The PDK used here is ASAP7 with modified .lib files: the timing, capacitance and power values were changed, while the .lef, .gds and wire RC files are unchanged. All results below are for the modified .lib, and differ from what the original PDK gives.

`src/rtl/issue_arbiter.sv`:
```
// Round-robin issue arbiter: picks one ready reservation-station entry per
// cycle starting from a rotating priority pointer, and holds the registered
// grant stable under a valid/ready handshake until the functional unit
// accepts it or a flush withdraws it.
module issue_arbiter #(
  parameter int NUM_REQ = 8,
  parameter int IDX_W   = $clog2(NUM_REQ)
) (
  input  logic               clk,
  input  logic               rst_n,
  input  logic [NUM_REQ-1:0] req,
  input  logic               flush,
  input  logic               issue_ready,
  output logic               issue_valid,
  output logic [NUM_REQ-1:0] grant_oh,
  output logic [IDX_W-1:0]   grant_idx,
  output logic               issue_fire
);

  typedef enum logic {
    IDLE = 1'b0,
    HOLD = 1'b1
  } state_t;

  state_t             state, state_nxt;
  logic [IDX_W-1:0]   ptr, ptr_nxt;
  logic [NUM_REQ-1:0] oh_nxt;
  logic [IDX_W-1:0]   idx_nxt;
  logic [NUM_REQ-1:0] remain;
  logic [IDX_W-1:0]   ptr_inc;

  // First set bit of mask scanning upward from p with wrap; zero if mask is empty.
  // NUM_REQ is a power of two, so IDX_W-bit addition wraps modulo NUM_REQ.
  function automatic logic [NUM_REQ-1:0] sel_oh(input logic [NUM_REQ-1:0] mask,
                                                input logic [IDX_W-1:0]   p);
    logic [NUM_REQ-1:0] oh;
    logic               found;
    logic [IDX_W-1:0]   pos;
    oh    = '0;
    found = 1'b0;
    for (int i = 0; i < NUM_REQ; i++) begin
      pos = p + i[IDX_W-1:0];
      if (!found && mask[pos]) begin
        oh[pos] = 1'b1;
        found   = 1'b1;
      end
    end
    return oh;
  endfunction

  // Binary encoding of a one-hot (or all-zero) vector.
  function automatic logic [IDX_W-1:0] enc(input logic [NUM_REQ-1:0] oh);
    logic [IDX_W-1:0] idx;
    idx = '0;
    for (int k = 0; k < NUM_REQ; k++) begin
      if (oh[k]) idx = idx | k[IDX_W-1:0];
    end
    return idx;
  endfunction

  assign issue_valid = (state == HOLD);
  assign issue_fire  = issue_valid & issue_ready & ~flush;
  assign ptr_inc     = grant_idx + 1'b1;
  assign remain      = req & ~grant_oh;

  // Next-state, pointer and grant selection; flush dominates a same-cycle handshake.
  always_comb begin
    state_nxt = state;
    ptr_nxt   = ptr;
    oh_nxt    = grant_oh;
    idx_nxt   = grant_idx;
    case (state)
      IDLE: begin
        if (!flush && (req != '0)) begin
          oh_nxt    = sel_oh(req, ptr);
          idx_nxt   = enc(oh_nxt);
          state_nxt = HOLD;
        end
      end
      HOLD: begin
        if (flush) begin
          oh_nxt    = '0;
          idx_nxt   = '0;
          state_nxt = IDLE;
        end else if (issue_ready) begin
          ptr_nxt = ptr_inc;
          if (remain != '0) begin
            oh_nxt  = sel_oh(remain, ptr_inc);
            idx_nxt = enc(oh_nxt);
          end else begin
            oh_nxt    = '0;
            idx_nxt   = '0;
            state_nxt = IDLE;
          end
        end
      end
      default: begin
        oh_nxt    = '0;
        idx_nxt   = '0;
        state_nxt = IDLE;
      end
    endcase
  end

  // State, pointer and registered grant outputs with asynchronous clear.
  always_ff @(posedge clk or negedge rst_n) begin
    if (!rst_n) begin
      state     <= IDLE;
      ptr       <= '0;
      grant_oh  <= '0;
      grant_idx <= '0;
    end else begin
      state     <= state_nxt;
      ptr       <= ptr_nxt;
      grant_oh  <= oh_nxt;
      grant_idx <= idx_nxt;
    end
  end

endmodule

```
`config.mk`:
```
export PLATFORM = asap7
export DESIGN_NAME = issue_arbiter
export DESIGN_NICKNAME = d
export VERILOG_FILES = /design/src/rtl/issue_arbiter.sv
export SDC_FILE = /design/constraint.sdc
export NUM_CORES = 1
export LEC_CHECK = 0
export BC_NLDM_LIB_FILES = /design/modified/asap7sc7p5t_AO_RVT_FF_nldm_211120.lib /design/modified/asap7sc7p5t_INVBUF_RVT_FF_nldm_220122.lib /design/modified/asap7sc7p5t_OA_RVT_FF_nldm_211120.lib /design/modified/asap7sc7p5t_SIMPLE_RVT_FF_nldm_211120.lib /design/modified/asap7sc7p5t_SEQ_RVT_FF_nldm_220123.lib
export BUFFER_PORTS_ARGS = -buffer_cell BUFx2_ASAP7_75t_R
export CORE_UTILIZATION = 35
export CORNER = BC
export DETAILED_ROUTE_END_ITERATION = 12
export HOLD_SLACK_MARGIN = 5.0
export PLACE_DENSITY_LB_ADDON = 0.15
export SYNTH_ARGS = -nofsm -noshare
export SYNTH_HDL_FRONTEND = slang
export SYNTH_SLANG_ARGS = --single-unit
```
`constraint.sdc`:
```
# times in ps, capacitances in fF
create_clock -name clk -period 550 [get_ports clk]
set_input_delay 110 -clock clk [delete_from_list [all_inputs] [get_ports clk]]
set_output_delay 110 -clock clk [all_outputs]
set_load 0.5 [all_outputs]
```
`asap7_excerpts/config.mk`:
```
# Excerpt of asap7/config.mk
# A value set with ?= is a default, which the design's own settings replace.
export DONT_USE_CELLS          = *x1p*_ASAP7* *xp*_ASAP7*
export DONT_USE_CELLS          += SDF* ICG*
export PLACE_DENSITY ?= 0.60
export MIN_ROUTING_LAYER       ?= M2
export MIN_CLK_ROUTING_LAYER   ?= M4
export MAX_ROUTING_LAYER       ?= M7
```
`asap7_excerpts/tech.lef`:
```
# Excerpt of asap7/lef/asap7_tech_1x_201209.lef
LAYER M1
  TYPE ROUTING ;
  DIRECTION VERTICAL ;
  PITCH 0.036 ;
  WIDTH 0.018 ;
END M1
LAYER M2
  TYPE ROUTING ;
  DIRECTION HORIZONTAL ;
  WIDTH 0.018 ;
  PITCH 0.045 0.036 ;
END M2
LAYER M3
  TYPE ROUTING ;
  DIRECTION VERTICAL ;
  PITCH 0.036 ;
  WIDTH 0.018 ;
END M3
LAYER M4
  TYPE ROUTING ;
  DIRECTION HORIZONTAL ;
  PITCH 0.048 ;
  WIDTH 0.024 ;
END M4
LAYER M5
  TYPE ROUTING ;
  DIRECTION VERTICAL ;
  PITCH 0.048 ;
  WIDTH 0.024 ;
END M5
LAYER M6
  TYPE ROUTING ;
  DIRECTION HORIZONTAL ;
  PITCH 0.064 ;
  WIDTH 0.032 ;
END M6
LAYER M7
  TYPE ROUTING ;
  DIRECTION VERTICAL ;
  PITCH 0.064 ;
  WIDTH 0.032 ;
  TYPE ROUTING ;
  DIRECTION VERTICAL ;
END M7
# Excerpt of asap7/lef/asap7sc7p5t_28_R_1x_220121a.lef
SITE asap7sc7p5t
  CLASS CORE ;
  SIZE 0.054 BY 0.270 ;
END asap7sc7p5t
```
`asap7_excerpts/setRC.tcl`:
```
# Excerpt of asap7/setRC.tcl
# Resistance in kohm and capacitance in fF, per um of wire. Final timing uses extracted values instead.
set_layer_rc -layer M2 -resistance 4.62311E-02 -capacitance 1.84542E-01
set_layer_rc -layer M3 -resistance 3.63251E-02 -capacitance 1.53955E-01
set_layer_rc -layer M4 -resistance 2.03083E-02 -capacitance 1.89434E-01
set_layer_rc -layer M5 -resistance 1.93005E-02 -capacitance 1.71593E-01
set_layer_rc -layer M6 -resistance 1.18619E-02 -capacitance 1.76146E-01
set_layer_rc -layer M7 -resistance 1.25311E-02 -capacitance 1.47030E-01
set_wire_rc -signal -resistance 3.23151E-02 -capacitance 1.73323E-01
set_wire_rc -clock -resistance 5.13971E-02 -capacitance 1.44549E-01
```
`asap7_excerpts/modified/cells.lib`:
```
/* modified .lib: these are not the original PDK's values */
/* Excerpt of the modified library that the flow read. It holds, for a selection of cell families,
   the type with the most instances after synthesis (run 1). Some cells of the worst setup path
   after layout (run 1) are included. Some of that path's arcs have their delay table, with only the
   index points near the path's slews and loads. Where several tables fit an arc's edges, the
   slowest sets its delay; tables that set no delay on this path are left out. Further tables are
   examples, with their first few index points only. All files have the units and conditions of the
   first. Everything else is left out. */
/* /design/modified/asap7sc7p5t_AO_RVT_FF_nldm_211120.lib (modified) */
library (asap7sc7p5t_AO_RVT_FF_nldm_211120) {
  delay_model : table_lookup;
  capacitive_load_unit (1,ff);
  leakage_power_unit : "1pW";
  time_unit : "1ps";
  voltage_unit : "1V";
  input_threshold_pct_fall : 50;
  input_threshold_pct_rise : 50;
  nom_voltage : 0.77;
  output_threshold_pct_fall : 50;
  output_threshold_pct_rise : 50;
  slew_lower_threshold_pct_fall : 10;
  slew_lower_threshold_pct_rise : 10;
  slew_upper_threshold_pct_fall : 90;
  slew_upper_threshold_pct_rise : 90;
  lu_table_template (delay_template_7x7_x1) {
    variable_1 : input_net_transition;
    variable_2 : total_output_net_capacitance;
  }
  power_lut_template (power_template_7x7_x1) {
    variable_1 : input_transition_time;
    variable_2 : total_output_net_capacitance;
  }
  cell (AO21x2_ASAP7_75t_R) {
    area : 0.10206;
    pin (Y) {
      direction : output;
      function : "(A1 * A2) + (B)";
      timing () {
        related_pin : "B";
        timing_sense : positive_unate;
        timing_type : combinational;
        when : "(!A1 * A2)";
        cell_fall (delay_template_7x7_x1) {
          index_1 ("10, 20, 40");
          index_2 ("1.44, 2.88, 5.76");
          values ( \
            "31.0819, 35.0941, 41.7367", \
            "34.7034, 38.688, 45.3159", \
            "40.7918, 44.9311, 51.6354" \
          );
        }
      }
    }
    pin (A1) {
      direction : input;
      capacitance : 0.743562;
    }
    pin (A2) {
      direction : input;
      capacitance : 0.76267;
    }
    pin (B) {
      direction : input;
      capacitance : 0.762973;
    }
  }
  cell (AO32x1_ASAP7_75t_R) {
    area : 0.11664;
    leakage_power () {
      value : 78.6178;
    }
    pin (Y) {
      direction : output;
      function : "(A1 * A2 * A3) + (B1 * B2)";
      internal_power () {
        related_pin : "B2";
        when : "(!A1 * !A2 * !A3 * B1)";
        rise_power (power_template_7x7_x1) {
          index_1 ("5, 10");
          index_2 ("0.72, 1.44, 2.88");
          values ( \
            "0.111909, 0.11598, 0.1206", \
            "0.108725, 0.112511, 0.117096" \
          );
        }
      }
    }
    pin (A1) {
      direction : input;
      capacitance : 0.66712;
    }
    pin (A2) {
      direction : input;
      capacitance : 0.563684;
    }
    pin (A3) {
      direction : input;
      capacitance : 0.620938;
    }
    pin (B1) {
      direction : input;
      capacitance : 0.583091;
    }
    pin (B2) {
      direction : input;
      capacitance : 0.531707;
    }
  }
}
/* /design/modified/asap7sc7p5t_INVBUF_RVT_FF_nldm_220122.lib (modified) */
library (asap7sc7p5t_INVBUF_RVT_FF_nldm_211120) {
  lu_table_template (delay_template_7x7_x1) {
    variable_1 : input_net_transition;
    variable_2 : total_output_net_capacitance;
  }
  cell (BUFx2_ASAP7_75t_R) {
    area : 0.0729;
    leakage_power () {
      value : 78.2807;
    }
    pin (Y) {
      direction : output;
      function : "A";
    }
    pin (A) {
      direction : input;
      capacitance : 0.761695;
    }
  }
  cell (BUFx3_ASAP7_75t_R) {
    area : 0.08748;
    pin (Y) {
      direction : output;
      function : "A";
      timing () {
        related_pin : "A";
        timing_sense : positive_unate;
        timing_type : combinational;
        cell_rise (delay_template_7x7_x1) {
          index_1 ("40, 80, 160");
          index_2 ("5.76, 11.52, 23.04");
          values ( \
            "39.6998, 48.5379, 65.4369", \
            "47.6337, 56.5054, 73.5058", \
            "57.8431, 66.6942, 83.5798" \
          );
        }
      }
    }
    pin (A) {
      direction : input;
      capacitance : 0.915437;
    }
  }
  cell (INVx1_ASAP7_75t_R) {
    area : 0.04374;
    leakage_power () {
      value : 39.1394;
    }
    pin (Y) {
      direction : output;
      function : "!A";
      timing () {
        related_pin : "A";
        timing_sense : negative_unate;
        timing_type : combinational;
        cell_rise (delay_template_7x7_x1) {
          index_1 ("5, 10");
          index_2 ("0.72, 1.44, 2.88");
          values ( \
            "7.67061, 10.5873, 16.2985", \
            "9.85347, 13.0709, 18.7564" \
          );
        }
      }
    }
    pin (A) {
      direction : input;
      capacitance : 0.64953;
    }
  }
}
/* /design/modified/asap7sc7p5t_OA_RVT_FF_nldm_211120.lib (modified) */
library (asap7sc7p5t_OA_RVT_FF_nldm_211120) {
  lu_table_template (delay_template_7x7_x1) {
    variable_1 : input_net_transition;
    variable_2 : total_output_net_capacitance;
  }
  cell (OA211x2_ASAP7_75t_R) {
    area : 0.11664;
    pin (Y) {
      direction : output;
      function : "(A1 * B * C) + (A2 * B * C)";
      timing () {
        related_pin : "B";
        timing_sense : positive_unate;
        timing_type : combinational;
        when : "(A1 * A2 * C)";
        cell_fall (delay_template_7x7_x1) {
          index_1 ("5, 10, 20");
          index_2 ("1.44, 2.88");
          values ( \
            "32.9865, 36.7002", \
            "35.0293, 38.7388", \
            "39.064, 42.7789" \
          );
        }
      }
    }
    pin (A1) {
      direction : input;
      capacitance : 0.497873;
    }
    pin (A2) {
      direction : input;
      capacitance : 0.524785;
    }
    pin (B) {
      direction : input;
      capacitance : 0.402056;
    }
    pin (C) {
      direction : input;
      capacitance : 0.41148;
    }
  }
  cell (OA21x2_ASAP7_75t_R) {
    area : 0.10206;
    leakage_power () {
      value : 132.6;
    }
    pin (Y) {
      direction : output;
      function : "(A1 * B) + (A2 * B)";
    }
    pin (A1) {
      direction : input;
      capacitance : 0.568888;
    }
    pin (A2) {
      direction : input;
      capacitance : 0.596611;
    }
    pin (B) {
      direction : input;
      capacitance : 0.585415;
    }
  }
}
/* /design/modified/asap7sc7p5t_SIMPLE_RVT_FF_nldm_211120.lib (modified) */
library (asap7sc7p5t_SIMPLE_RVT_FF_nldm_250407) {
  lu_table_template (delay_template_7x7) {
    variable_1 : input_net_transition;
    variable_2 : total_output_net_capacitance;
  }
  power_lut_template (power_template_7x7) {
    variable_1 : input_transition_time;
    variable_2 : total_output_net_capacitance;
  }
  cell (AND2x2_ASAP7_75t_R) {
    area : 0.08748;
    cell_leakage_power : 110.581;
    leakage_power () {
      value : 110.581;
    }
    pin (Y) {
      direction : output;
      function : "(A * B)";
      internal_power () {
        related_pin : "B";
        rise_power (power_template_7x7) {
          index_1 ("5, 10, 20");
          index_2 ("1.44, 2.88");
          values ( \
            "0.652546, 0.674337", \
            "0.642678, 0.661726", \
            "0.630261, 0.642042" \
          );
        }
      }
    }
    pin (A) {
      direction : input;
      capacitance : 0.588148;
    }
    pin (B) {
      direction : input;
      capacitance : 0.600091;
    }
  }
  cell (AND3x2_ASAP7_75t_R) {
    area : 0.10206;
    pin (Y) {
      direction : output;
      function : "(A * B * C)";
      timing () {
        related_pin : "B";
        timing_sense : positive_unate;
        timing_type : combinational;
        cell_fall (delay_template_7x7) {
          index_1 ("10, 20, 40");
          index_2 ("1.44, 2.88, 5.76");
          values ( \
            "17.8096, 20.4566, 25.0721", \
            "21.6754, 24.343, 28.9786", \
            "27.194, 29.9985, 34.7438" \
          );
        }
      }
    }
    pin (A) {
      direction : input;
      capacitance : 0.680291;
    }
    pin (B) {
      direction : input;
      capacitance : 0.636828;
    }
    pin (C) {
      direction : input;
      capacitance : 0.671339;
    }
  }
  cell (NAND2x1_ASAP7_75t_R) {
    area : 0.08748;
    cell_leakage_power : 66.4507;
    leakage_power () {
      value : 66.4507;
    }
    pin (Y) {
      direction : output;
      function : "(!A) + (!B)";
      timing () {
        related_pin : "A";
        timing_sense : negative_unate;
        timing_type : combinational;
        cell_fall (delay_template_7x7) {
          index_1 ("20, 40");
          index_2 ("0.72, 1.44");
          values ( \
            "10.1497, 12.7045", \
            "11.8958, 15.1504" \
          );
        }
      }
    }
    pin (A) {
      direction : input;
      capacitance : 1.25162;
    }
    pin (B) {
      direction : input;
      capacitance : 1.25344;
    }
  }
  cell (NOR2x1_ASAP7_75t_R) {
    area : 0.08748;
    cell_leakage_power : 66.5157;
    leakage_power () {
      value : 66.5157;
    }
    pin (Y) {
      direction : output;
      function : "(!A * !B)";
      timing () {
        related_pin : "A";
        timing_sense : negative_unate;
        timing_type : combinational;
        cell_rise (delay_template_7x7) {
          index_1 ("5, 10");
          index_2 ("0.72, 1.44");
          values ( \
            "12.9738, 16.5859", \
            "15.3041, 19.0315" \
          );
        }
      }
    }
    pin (A) {
      direction : input;
      capacitance : 1.13302;
    }
    pin (B) {
      direction : input;
      capacitance : 1.14836;
    }
  }
  cell (OR3x1_ASAP7_75t_R) {
    area : 0.08748;
    cell_leakage_power : 104.114;
    leakage_power () {
      value : 104.114;
    }
    pin (Y) {
      direction : output;
      function : "(A) + (B) + (C)";
    }
    pin (A) {
      direction : input;
      capacitance : 0.607936;
    }
    pin (B) {
      direction : input;
      capacitance : 0.570264;
    }
    pin (C) {
      direction : input;
      capacitance : 0.601029;
    }
  }
  cell (OR4x1_ASAP7_75t_R) {
    area : 0.10206;
    pin (Y) {
      direction : output;
      function : "(A) + (B) + (C) + (D)";
      timing () {
        related_pin : "A";
        timing_sense : positive_unate;
        timing_type : combinational;
        cell_fall (delay_template_7x7) {
          index_1 ("10, 20, 40");
          index_2 ("0.72, 1.44, 2.88");
          values ( \
            "25.479, 28.7032, 33.9658", \
            "28.5083, 31.7168, 36.974", \
            "33.9709, 37.2926, 42.6443" \
          );
        }
      }
    }
    pin (A) {
      direction : input;
      capacitance : 0.610945;
    }
    pin (B) {
      direction : input;
      capacitance : 0.57069;
    }
    pin (C) {
      direction : input;
      capacitance : 0.569471;
    }
    pin (D) {
      direction : input;
      capacitance : 0.586312;
    }
  }
  cell (TIEHIx1_ASAP7_75t_R) {
    area : 0.04374;
    cell_leakage_power : 1.11565;
    leakage_power () {
      value : 1.11565;
    }
    pin (H) {
      direction : output;
      function : "1";
    }
  }
  cell (XNOR2x2_ASAP7_75t_R) {
    area : 0.16038;
    cell_leakage_power : 206.849;
    leakage_power () {
      value : 206.849;
    }
    pin (Y) {
      direction : output;
      function : "(A * B) + (!A * !B)";
      timing () {
        related_pin : "A";
        timing_sense : non_unate;
        timing_type : combinational;
        cell_rise (delay_template_7x7) {
          index_1 ("5, 10");
          index_2 ("1.44, 2.88");
          values ( \
            "38.153, 42.325", \
            "40.2789, 44.4608" \
          );
        }
      }
    }
    pin (A) {
      direction : input;
      capacitance : 1.01731;
    }
    pin (B) {
      direction : input;
      capacitance : 0.95348;
    }
  }
}
/* /design/modified/asap7sc7p5t_SEQ_RVT_FF_nldm_220123.lib (modified) */
library (asap7sc7p5t_SEQ_RVT_FF_nldm_220123) {
  lu_table_template (delay_template_7x7) {
    variable_1 : input_net_transition;
    variable_2 : total_output_net_capacitance;
  }
  power_lut_template (passive_power_template_7x1) {
    variable_1 : input_transition_time;
  }
  cell (DFFASRHQNx1_ASAP7_75t_R) {
    area : 0.37908;
    leakage_power () {
      value : 324.141;
    }
    pin (QN) {
      direction : output;
      function : "IQN";
      timing () {
        related_pin : "CLK";
        timing_sense : non_unate;
        timing_type : rising_edge;
        cell_rise (delay_template_7x7) {
          index_1 ("20, 40, 80");
          index_2 ("5.76, 11.52");
          values ( \
            "107.192, 136.551", \
            "114.183, 143.53", \
            "123.333, 152.696" \
          );
        }
      }
    }
    pin (CLK) {
      direction : input;
      capacitance : 0.608814;
      internal_power () {
        when : "(!D * !RESETN * !SETN * !QN)";
        rise_power (passive_power_template_7x1) {
          index_1 ("5, 10, 20");
          values ( \
            "0.344535, 0.33955, 0.334721" \
          );
        }
      }
    }
    pin (D) {
      direction : input;
      capacitance : 0.754349;
    }
    pin (RESETN) {
      direction : input;
      capacitance : 0.97152;
    }
    pin (SETN) {
      direction : input;
      capacitance : 1.409;
    }
    ff (IQN,IQNN) {
      clear : "!SETN";
      clocked_on : "CLK";
      next_state : "!D";
      preset : "!RESETN";
    }
  }
}
```
(results with the modified .lib)
After elaboration in Yosys (flattened, before gate mapping)
Cells that the tools add are included.

word-level totals
  register bits after elaboration = 15
  latch bits = 0
  memory bits (writable) = 0
  memory bits (read-only) = 0
  output and inout port bits = 13
  word-level logic and storage cells = 344
  memories kept = 0

cells by class
  add/subtract/negate cells = 15
  $mul = 0
  div/mod/pow operators = 0
  order comparisons = 32
  eq/ne operators = 2
  shift operators = 0
  multiplexer cells = 221
  bitwise gates (word level) = 20
  reduce and logical (&&, ||, !) cells = 50

operator list
  kind                   count
  $mux W8                68
  $or A8 B8 Y8           14
  $mux W1                94
  $lt A3 B4 Y1 const B   16
  $mux W3                20
  $bmux W1 S3            16
  $demux W1 S3           16
  $ge A3 B1 Y1 const B   16
  $logic_and A1 B1 Y1    31
  $add A3 B3 Y3 const B  8
  $pmux W8 S2            1
  $reduce_bool A8 Y1     2
  $logic_not A1 Y1       15
  $add A3 B2 Y3 const B  4
  $add A3 B1 Y3 const B  3
  $and A8 B8 Y8          1
  $mux W2                4
  $not A8 Y8             1
  $pmux W3 S2            1
  $ne A3 B3 Y1 const B   1
  $reduce_and A3 Y1      1
  $and A1 B1 Y1          2
  $ne A2 B2 Y1 const B   1
  $not A1 Y1             2
  2 further kinds        2

Logic depth before layout (Yosys ltp)
Gate-level depths: netlist (run 1).

  depth after elaboration = 73
  gate-level depth with buffers = 12
  depth with buffers taken out = 10

Least setup slack after synthesis (run 1)
OpenSTA, ideal clock, no wires.

  path kind = reg-to-reg
  start point = reg ptr[0]
  end point = reg grant_idx[0]
  setup time = 13.3 ps
  arrival = 516.9 ps
  data required time = 536.7 ps
  slack = 19.8 ps
  cell stages (with the launch flop) = 11
  cells stage by stage = DFFASRHQNx1 > BUFx6f > OA211x2 > AO21x2 > AO32x2 > AND3x2 > AO221x1 > AO221x1 > AO221x1 > OR4x1 > AO222x2

on the way
  word-level cells in the longest chain between the ends = 53
  elaborated cells on any way between the ends = 142
  classes of those cells = add/sub: 7; order compare: 16; mux: 90; bitwise: 7; reduce/logical: 22

RTL lines
  what                                                   RTL line  source
  start, declared                                        26        logic [IDX_W-1:0] ptr, ptr_nxt;
  start signal, assigned                                 114       ptr <= ptr_nxt;
  branches (longest 37 deep; another with $lt A3 B4 Y1)  --
  $mux W8 (*)                                            43        if (!found && mask[pos]) begin
  $mux W8 (*)                                            74        if (!flush && (req != '0)) begin
  $mux W8 (*)                                            72        case (state)
  $mux W1                                                56        if (oh[k]) idx = idx | k[IDX_W-1:0];
  $mux W3 (2 in a row)                                   --
  $mux W2                                                56
  $mux W3                                                74
  $mux W3                                                72
  $mux W2                                                56
  $mux W3 (3 in a row)                                   56
  $mux W3 (*)                                            56
  $mux W3 (*)                                            74
  $pmux W3 S2 (*)                                        72
  end signal, assigned                                   116       grant_idx <= idx_nxt;
  end, declared                                          16        output logic [IDX_W-1:0] grant_idx,

Mark *: on every way between the ends. The select of a mux whose other input is x is not followed.
A chain may end at the register's enable or synchronous reset.

Final worst setup path (run 1)
Same ends and word-level chain as after synthesis.

Cells and area after synthesis (run 1), for the excerpt's cell types
instances and area
  cell                           count  area of all instances (µm²)
  AND2x2                         45     3.937
  AO32x1                         29     3.383
  INVx1                          28     1.225
  OA21x2                         21     2.143
  OR3x1                          21     1.837
  NAND2x1                        20     1.750
  OA211x2                        18     2.100
  BUFx2                          16     1.166
  DFFASRHQNx1                    15     5.686
  NOR2x1                         13     1.137
  OR4x1                          10     1.021
  XNOR2x2                        6      0.962
  AND3x2                         2      0.204
  BUFx3                          2      0.175
  AO21x2                         1      0.102
  TIEHIx1                        1      0.044
  types not in the excerpt (23)  146    17.977
  total                          394    44.848

Slew, load and delay along the final worst setup path (run 1)
With extracted wires. A load is pins plus wire; the timer also models wire resistance, so a delay can differ from the table's value at that load.

launch
  path kind = reg-to-reg
  clock arrival at the launching flip-flop = 66.5 ps

arc by arc
  cell         arc        transitions   wire delay to the input (ps)  input transition (ps)  output load (fF)  arc delay (ps)  arrival at the output (ps)
  DFFASRHQNx1  CLK to QN  rise to rise  0.0                           26.6                   6.10              111.0           177.4
  BUFx3        A to Y     rise to rise  0.6                           83.0                   6.50              48.9            226.9
  NAND2x1      A to Y     rise to fall  0.4                           29.7                   0.97              12.0            239.3
  OA211x2      B to Y     fall to fall  0.1                           16.0                   2.56              40.2            279.6
  AO21x2       B to Y     fall to fall  0.3                           18.7                   3.10              38.6            318.5
  AO32x2       A3 to Y    fall to fall  0.4                           22.5                   5.69              61.5            380.4
  AND3x2       B to Y     fall to fall  0.9                           34.6                   4.89              31.4            412.6
  AO221x1      B2 to Y    fall to fall  0.7                           20.5                   0.84              39.1            452.4
  AO221x1      C to Y     fall to fall  0.1                           15.8                   0.86              38.5            491.0
  AO221x1      C to Y     fall to fall  0.1                           16.3                   1.60              42.7            533.8
  OR4x1        A to Y     fall to fall  0.2                           22.4                   0.85              29.7            563.7
  AO222x2      C1 to Y    fall to fall  0.1                           12.1                   0.83              46.0            609.7

end of the path
  arrival = 609.7 ps
  data required time = 610.9 ps
  slack = 1.2 ps

(results with the modified .lib)
==> summary.txt, run 1 <==
Status
  – Outcome: finished clean

Placed design
  – Routability cong.: 0.577
  – Placed insts: 517
  – PortBufs: 24
  – Placement Cell Area: 50.1 µm²
  – Dpl hpwl: 1010 µm

Worst setup path
  – CP arrival: 610 ps
  – Crit Path Category: register to register
  – Crit-path cells: BUFx3, NAND2x1, OA211x2, AO21x2, AO32x2, AND3x2, AO221x1, AO221x1, AO221x1, OR4x1, AO222x2
  – Critical path's top delay family: compound AO/OA/AOI/OAI gates
  – Launch point of the worst path: ptr[0]$_DFFE_PN0P_
  – Worst reg2reg path startpoint: ptr[0]$_DFFE_PN0P_
  – CP Capture Type: register
  – Critical Path RT: 611 ps
  – CP max stage delay: 111 ps
  – Most used cell, CP: AO221x1
  – Kind of start point of the critical path: register
  – Crit path max fanout: 7
  – Slowest cell on crit path: DFFASRHQNx1
  – Worst Path Buf+Inv: 1

STA
  – Tcrit/Tclk final: 99.8%
  – Clock skew: 2.93 ps
  – Slew margin rel.: 57.0%
  – Final hold vios: 0
  – Max Transition Viols Final: 0
  – Setup violators final: 0
  – Slew @ Worst Pin: 138 ps
  – Crit path time final: 549 ps
  – RSZ-0062 raised after global routing: yes
  – F_max: 1820 MHz
  – Hold WS: 36.2 ps

Global route
  – Busiest grt layer: M2
  – GRT overflow: 0
  – Vias in the first global route: 3788
  – M2 Track Usage GR: 23.8%
  – Largest net degree at the start of global routing: 20
  – M4 GRT Util: 1.75%
  – Global-route wire length before repair: 2050 µm
  – M3 usage: 16.3%
  – Tot GR Track Use: 8.76%

Route
  – M2 Routed Length: 547 µm
  – First-pass iteration count of the detailed router: 4
  – Routed wl M4: 167 µm
  – DRT Wirelength: 1330 µm
  – DRC: 0
  – DR vias: 4551
  – ANT nets after route: 0
  – Post-DR wirelength/cell: 2.53 µm
  – DR WL M3: 600 µm
  – Initial DRC count: 146
  – Via density per instance: 8.64

Worst hold path
  – Hold Crit Class: primary input to async pin

Clock tree
  – # H-tree levels: 1
  – Total clock sinks: 15
  – Root Buffer: BUFx4
  – Worst skew pair latency: 67 ps
  – Post-CTS Hold Buffers: 0
  – Total CTS buffers: 3
  – CTS tree: built
  – Clock transition at path regs: 27 ps
  – Max clock buf depth: 2

Die
  – Initial Util: 35.9%
  – Row cnt: 41
  – Die height: 13.3 µm
  – Die area: 177 µm²
  – Die W: 13.3 µm
  – # IOs: 25
  – Core Area: 125 µm²

Synth
  – Adder-cell area share of the yosys netlist: 0%
  – Post-synthesis simple-gate area fraction: 33.7%
  – Seq cells post-synth: 15
  – Largest family of logic cells by synthesized area: compound AO/OA/AOI/OAI gates
  – Unique masters post-synth: 39
  – Cells after Synth: 394
  – Seq/Total Area, Yosys: 12.7%
  – Post-synthesis xor/xnor area fraction: 2.50%
  – Mean Syn Cell Area: 0.114 µm²
  – Syn. warnings: 1
  – Post-Syn Area: 44.8 µm²
  – Compound-cell area share of the yosys netlist: 44.0%

Job
  – Max-Cap Viols: 0

Cells and area
  – Non-Filler Instances: 527
  – Post-layout util: 40.8%
  – Synth-to-Final Area Change: 13.8%
  – Cell area after layout: 51.0 µm²
  – Share of layout cells above drive strength 1: 40.7%
  – Total Nets Final: 458
  – Antenna Cells: 0
  – FILL cells: 677

Power
  – Peak supply drop: 0.00882 V
  – Pwr dens: 22400 nW/µm²
  – Total power: 1.14 mW
  – Leak pwr: 36.9 nW
-- layout make-up --
| type | count | area [µm²] | share of cell area, % |
|---|---|---|---|
| multi-input cells | 327 | 36.0 | 70.5 |
| flip-flops and latches | 15 | 5.69 | 11.1 |
| tie cells | 15 | 0.656 | 1.29 |
| inverters | 29 | 1.31 | 2.57 |
| well taps | 82 | 2.39 | 4.69 |
| clock buffers | 3 | 0.306 | 0.600 |
| repair buffers | 55 | 4.62 | 9.06 |
| clock inverters | 1 | 0.0729 | 0.143 |
-- power by group --
part | switching [mW] | total, mW | leakage (nW) | internal, mW
clock network | 0.0172 | 0.0354 | 0.264 | 0.0182
registers | 0.0243 | 0.0949 | 2.93 | 0.0706
logic | 0.544 | 1.01 | 33.7 | 0.469
-- cells in the final DEF (no fill, tap or decap), types with 18 or more instances in the layout --
cell type and instances:
OR3x1 21, BUFx2 25, AND3x1 37, BUFx3 27
AND2x2 45, INVx1 28, AO21x1 22, OA211x2 18
NAND2x1 20, AO221x1 23, OA21x2 21, AO32x1 29
-- worst paths after layout --
check | endpoint | slack, ps | cells past startpoint
setup / recovery | grant_idx[0]$_DFFE_PN0P_ | 1 | 11
hold / removal | grant_oh[6]$_DFFE_PN0P_ | 36 | 1
setup reg to reg | grant_idx[0]$_DFFE_PN0P_ | 1 | 11
hold reg to reg | grant_oh[7]$_DFFE_PN0P_ | 98 | 2
max in group asynchronous | grant_oh[0]$_DFFE_PN0P_ | 486 | 1
min in group clk | ptr[1]$_DFFE_PN0P_ | 81 | 3
-- worst reg2reg max path, delay by kind of cell, from the launching register on --
kind / cells / stage delay [ps]
AOI/OAI and AO/OA: 7 / 308
DFF: 1 / 111
and+or+nand+nor: 3 / 74
buffers and inverters: 1 / 50
-- cell usage after synthesis, drive strengths merged --
library cell  number  area share (%)
OR3               21             4.1
AO32              30             7.8
OA211             18             4.7
OR4               10             2.3
XOR2               1            0.36
TIEHI              1           0.098
OA21              21             4.8
NOR2              13             2.5
XNOR2              6             2.1
DFFASRHQN         15              13
BUF               22             4.2
AO21              24             4.7
AO22               2            0.59
AO222              7             2.7
OA22               3            0.98
NAND2             20             3.9
AO31               3             1.6
AOI211             7             2.7
INV               29             2.9
AND2              47             9.4
AO221             23             7.5
AND3              39             7.7
AND4               7             1.6
NOR3               3             1.1
AO211              3             1.6
OAI21              4             1.0
AOI21              7             1.8
AND5               1            0.26
OR2                3            0.59
OR5                1            0.26
OA31               3             1.5
-- registers in the layout (all words and copies together), names as in the netlist --
register     flops
grant_oh         8
grant_idx        3
ptr              3
issue_valid      1
-- stage by stage --
stage | TNS (ps) | setup WS [ps]
final | 0 | 1.22
after global routing | -14.7 | -9.29
after CTS | 0 | 1.31
after detailed placement | 0 | 7.73
after global placement | 0 | 10.3
after floorplan | 0 | 19.8
-- what timing repair did --
action                     CTS  global route
resized for setup            0             2
setup endpoints to repair    0             5
setup buffers                0             5
hold endpoints to repair     0             0
-- cells by family (layout without fill, tap and decap cells) --
logic type,after synthesis,count (layout)
simple gates,165,165
compound gates,155,155
xor+xnor,7,7
other cells,1,15
flops,15,15
buf+inv,51,88
-- routing by layer --
metal,vias up,part of all wire (%)
M7,-,0
M6,0,0
M5,2,1.1
M4,18,13
M3,408,45
M2,2483,41
M1,1640,-
Note: power is estimated with default switching activity, not from simulation.
==> run 2, diff against run 1 <==
--- a/config.mk
+++ b/config.mk
@@ -7,6 +7,7 @@
 export LEC_CHECK = 0
 export BC_NLDM_LIB_FILES = /design/modified/asap7sc7p5t_AO_RVT_FF_nldm_211120.lib /design/modified/asap7sc7p5t_INVBUF_RVT_FF_nldm_220122.lib /design/modified/asap7sc7p5t_OA_RVT_FF_nldm_211120.lib /design/modified/asap7sc7p5t_SIMPLE_RVT_FF_nldm_211120.lib /design/modified/asap7sc7p5t_SEQ_RVT_FF_nldm_220123.lib
 export BUFFER_PORTS_ARGS = -buffer_cell BUFx2_ASAP7_75t_R
+export CORE_MARGIN = 0.5
 export CORE_UTILIZATION = 35
 export CORNER = BC
 export DETAILED_ROUTE_END_ITERATION = 12
(results with the modified .lib)
==> run 2 against run 1 <==
Compared with the run above: utilization rose by 0.62 points; global-route usage up 1.2 points; clock power increased by 7.6%; clock skew up 0.87 ps; largest cell class unchanged; cell area is 1.0% higher; wire length down 5.1%; sequential power shrank 2%; worst hold slack got worse by 2.0 ps.
==> summary.txt, run 2 (same netlist as run 1, synthesis figures left out) <==
Route
  – DRT Wirelength: 1260 µm (was 1330 µm)
  – Initial DRC count: 122 (was 146)
  – Highest routed layer: M5
  – M2 Routed Length: 442 µm (was 547 µm)
  – ANT nets after route: 0 (unchanged)
  – DR WL M3: 686 µm (was 600 µm)
  – DR vias: 4403 (was 4551)
  – Via density per instance: 8.28 (was 8.64)
  – First-pass iteration count of the detailed router: 4 (unchanged)
  – DRC: 0 (unchanged)
  – Post-DR wirelength/cell: 2.37 µm (was 2.53 µm)
  – Routed wl M4: 107 µm (was 167 µm)

Power
  – Total power: 1.15 mW (was 1.14 mW)
  – Internal Pwr Total: 0.570 mW (was 0.557 mW)
  – Comb power frac: 88.6% (about the same)
  – Leak pwr: 37.4 nW (was 36.9 nW)
  – Peak supply drop: 0.00865 V (was 0.00882 V)
  – Pwr dens: 22400 nW/µm² (about the same)
  – Sw Ratio: 50.6% (was 51.2%)
  – Flop pwr share: 8.1% (was 8.3%)
  – NetSw: 0.584 mW (was 0.586 mW)
  – Clock network power share: 3.3% (was 3.1%)

Global route
  – Global-route wire length before repair: 1960 µm (was 2050 µm)
  – Tot GR Track Use: 10.0% (was 8.76%)
  – Vias in the first global route: 3932 (was 3788)
  – GRT overflow: 0 (unchanged)
  – Largest net degree at the start of global routing: 19 (was 20)

Status
  – Outcome: finished clean (unchanged)

Worst setup path
  – Crit path max fanout: 14 (was 7)
  – R2r setup slk: 1 ps (about the same)
  – Most used cell, CP: AO221x1 (unchanged)
  – Worst R2R Path Depth: 11 (unchanged)
  – Reg-to-reg endpoint: grant_idx[0]$_DFFE_PN0P_ (unchanged)
  – Crit-path cells: BUFx6f, BUFx3, OA211x2, OA21x2, AO32x2, AND3x2, AO221x1, AO221x1, AO221x1, OR4x1, AO222x2 (was BUFx3, NAND2x1, OA211x2, AO21x2, AO32x2, AND3x2, AO221x1, AO221x1, AO221x1, OR4x1, AO222x2)
  – CP max stage delay: 113 ps (was 111 ps)
  – CP Capture Type: register (unchanged)
  – Worst reg2reg path startpoint: ptr[0]$_DFFE_PN0P_ (unchanged)
  – Slowest cell on crit path: DFFASRHQNx1 (unchanged)
  – Launch point of the worst path: ptr[0]$_DFFE_PN0P_ (unchanged)
  – Worst setup path endpoint: grant_idx[0]$_DFFE_PN0P_ (unchanged)
  – Critical Path RT: 612 ps (was 611 ps)
  – Kind of start point of the critical path: register (unchanged)
  – Crit Path Category: register to register (unchanged)
  – CP arrival: 611 ps (was 610 ps)

STA
  – Slew @ Worst Pin: 134 ps (was 138 ps)
  – RSZ-0062 raised after global routing: yes (unchanged)
  – Final Worst Setup Slack: 1.43 ps (was 1.22 ps)
  – Max Transition Viols Final: 0 (unchanged)
  – Clock skew: 3.80 ps (was 2.93 ps)
  – Crit path time final: 549 ps (about the same)
  – Setup violators final: 0 (unchanged)
  – Tcrit/Tclk final: 99.7% (was 99.8%)
  – Final hold vios: 0 (unchanged)
  – Slew margin rel.: 58.0% (was 57.0%)
  – F_max: 1820 MHz (about the same)

Cells and area
  – Most frequent cells in the layout: 45 x AND2x2, 37 x AND3x1, 32 x BUFx3 (was 45 x AND2x2, 37 x AND3x1, 29 x AO32x1)
  – Number of flip-flops in the largest register: 8 (unchanged)
  – Most flops, register: grant_oh (unchanged)
  – Largest registers: grant_oh x8, grant_idx x3, ptr x3 (unchanged)
  – Antenna Cells: 0 (unchanged)
  – Total Nets Final: 463 (was 458)
  – Synth-to-Final Area Change: 14.9% (was 13.8%)
  – Commonest non-fill, non-tap cell in the layout: AND2x2 (unchanged)
  – Share of layout cells above drive strength 1: 41.1% (was 40.7%)

Clock tree
  – Worst skew pair latency: 68 ps (was 67 ps)
  – Post-CTS Hold Buffers: 0 (unchanged)
  – Clock transition at path regs: 30 ps (was 27 ps)
  – Max clock buf depth: 2 (unchanged)
  – # H-tree levels: 1 (unchanged)
  – CTS tree: built (unchanged)
  – Root Buffer: BUFx4 (unchanged)
  – Total clock sinks: 15 (unchanged)
  – Total CTS buffers: 3 (unchanged)

Die
  – Die W: 12.3 µm (was 13.3 µm)
  – Row cnt: 41 (unchanged)
  – # IOs: 25 (unchanged)
  – Die area: 152 µm² (was 177 µm²)
  – Die height: 12.3 µm (was 13.3 µm)
  – Core Area: 124 µm² (was 125 µm²)
  – Initial Util: 36.1% (was 35.9%)

Worst hold path
  – Hold Crit Class: primary input to async pin (unchanged)

Placed design
  – Routability cong.: 0.570 (was 0.577)
  – Dpl hpwl: 983 µm (was 1010 µm)
  – PortBufs: 24 (unchanged)
  – DP Worst Slack: -1.75 ps (was 7.73 ps)

Job
  – Max-Cap Viols: 0 (unchanged)
run 2: changes by cell type in the layout (fill, tap and decap cells not counted), sizes merged:
| cell | change |
|---|---|
| BUF | +5 |
run 2: worst max-delay path, delay by kind of cell (launching register included):
kind                   cells  cell delay, ps
AO/OA/AOI/OAI              7             280
buffers and inverters      2              83
flip-flops                 1             113
AND/OR/NAND/NOR            2              61
run 2: worst min-delay path by stage:
stage,from,endpoint,slack (ps),cells after the start
final,rst_n,grant_oh[6]$_DFFE_PN0P_,34,1
after global routing,rst_n,grant_oh[6]$_DFFE_PN0P_,35,1
after CTS,rst_n,ptr[0]$_DFFE_PN0P_,36,1
after detailed placement,grant_oh[6]$_DFFE_PN0P_,grant_oh[6]$_DFFE_PN0P_,90,2
after global placement,grant_oh[6]$_DFFE_PN0P_,grant_oh[6]$_DFFE_PN0P_,88,2
after floorplan,rst_n,grant_idx[0]$_DFFE_PN0P_,80,0
run 2: power groups by stage:
stage                     clock, mW  combinational (mW)  sequential [mW]
after floorplan                   0               0.830           0.0926
after global placement            0               0.981           0.0988
after detailed placement          0               0.979           0.0984
after CTS                    0.0377               0.985           0.0966
after global routing         0.0394                1.06           0.0948
final                        0.0381                1.02           0.0930
run 2: area by class of cell:
type | count | area [µm²]
clock inverter | 1 | 0.102
timing repair buffer | 60 | 5.13
tap | 82 | 2.39
sequential | 15 | 5.69
multi-input combinational | 327 | 36.0
clock buffer | 3 | 0.306
tie | 15 | 0.656
fill | 675 | 72.8
inverter | 29 | 1.31
run 2: repair_timing:
action | CTS | global route
setup endpoints to repair | 2 | 6
setup buffers | 1 | 9
resized for setup | 0 | 1
endpoints found under the hold margin | 0 | 0
pin swaps | 1 | 3
run 2: per-stage QoR:
stage	cells	util, %	setup TNS [ps]	instance area, µm²	hold slack [ps]
floorplan	408	-	0	45.5	79.9
global placement	518	40.4	0	50.2	87.8
detailed placement	518	40.4	-1.75	50.2	90.1
CTS	523	40.8	0	50.7	35.6
global route	532	41.5	-12.9	51.5	34.9
finish	532	41.5	0	51.5	34.3
run 2: per-layer routing:
metal	global-route usage (%)	up-vias
M1	-	1650
M2	22.9	2378
M3	22.6	341
M4	0.503	34
M5	2.04	0
M6	0	0
M7	0	-
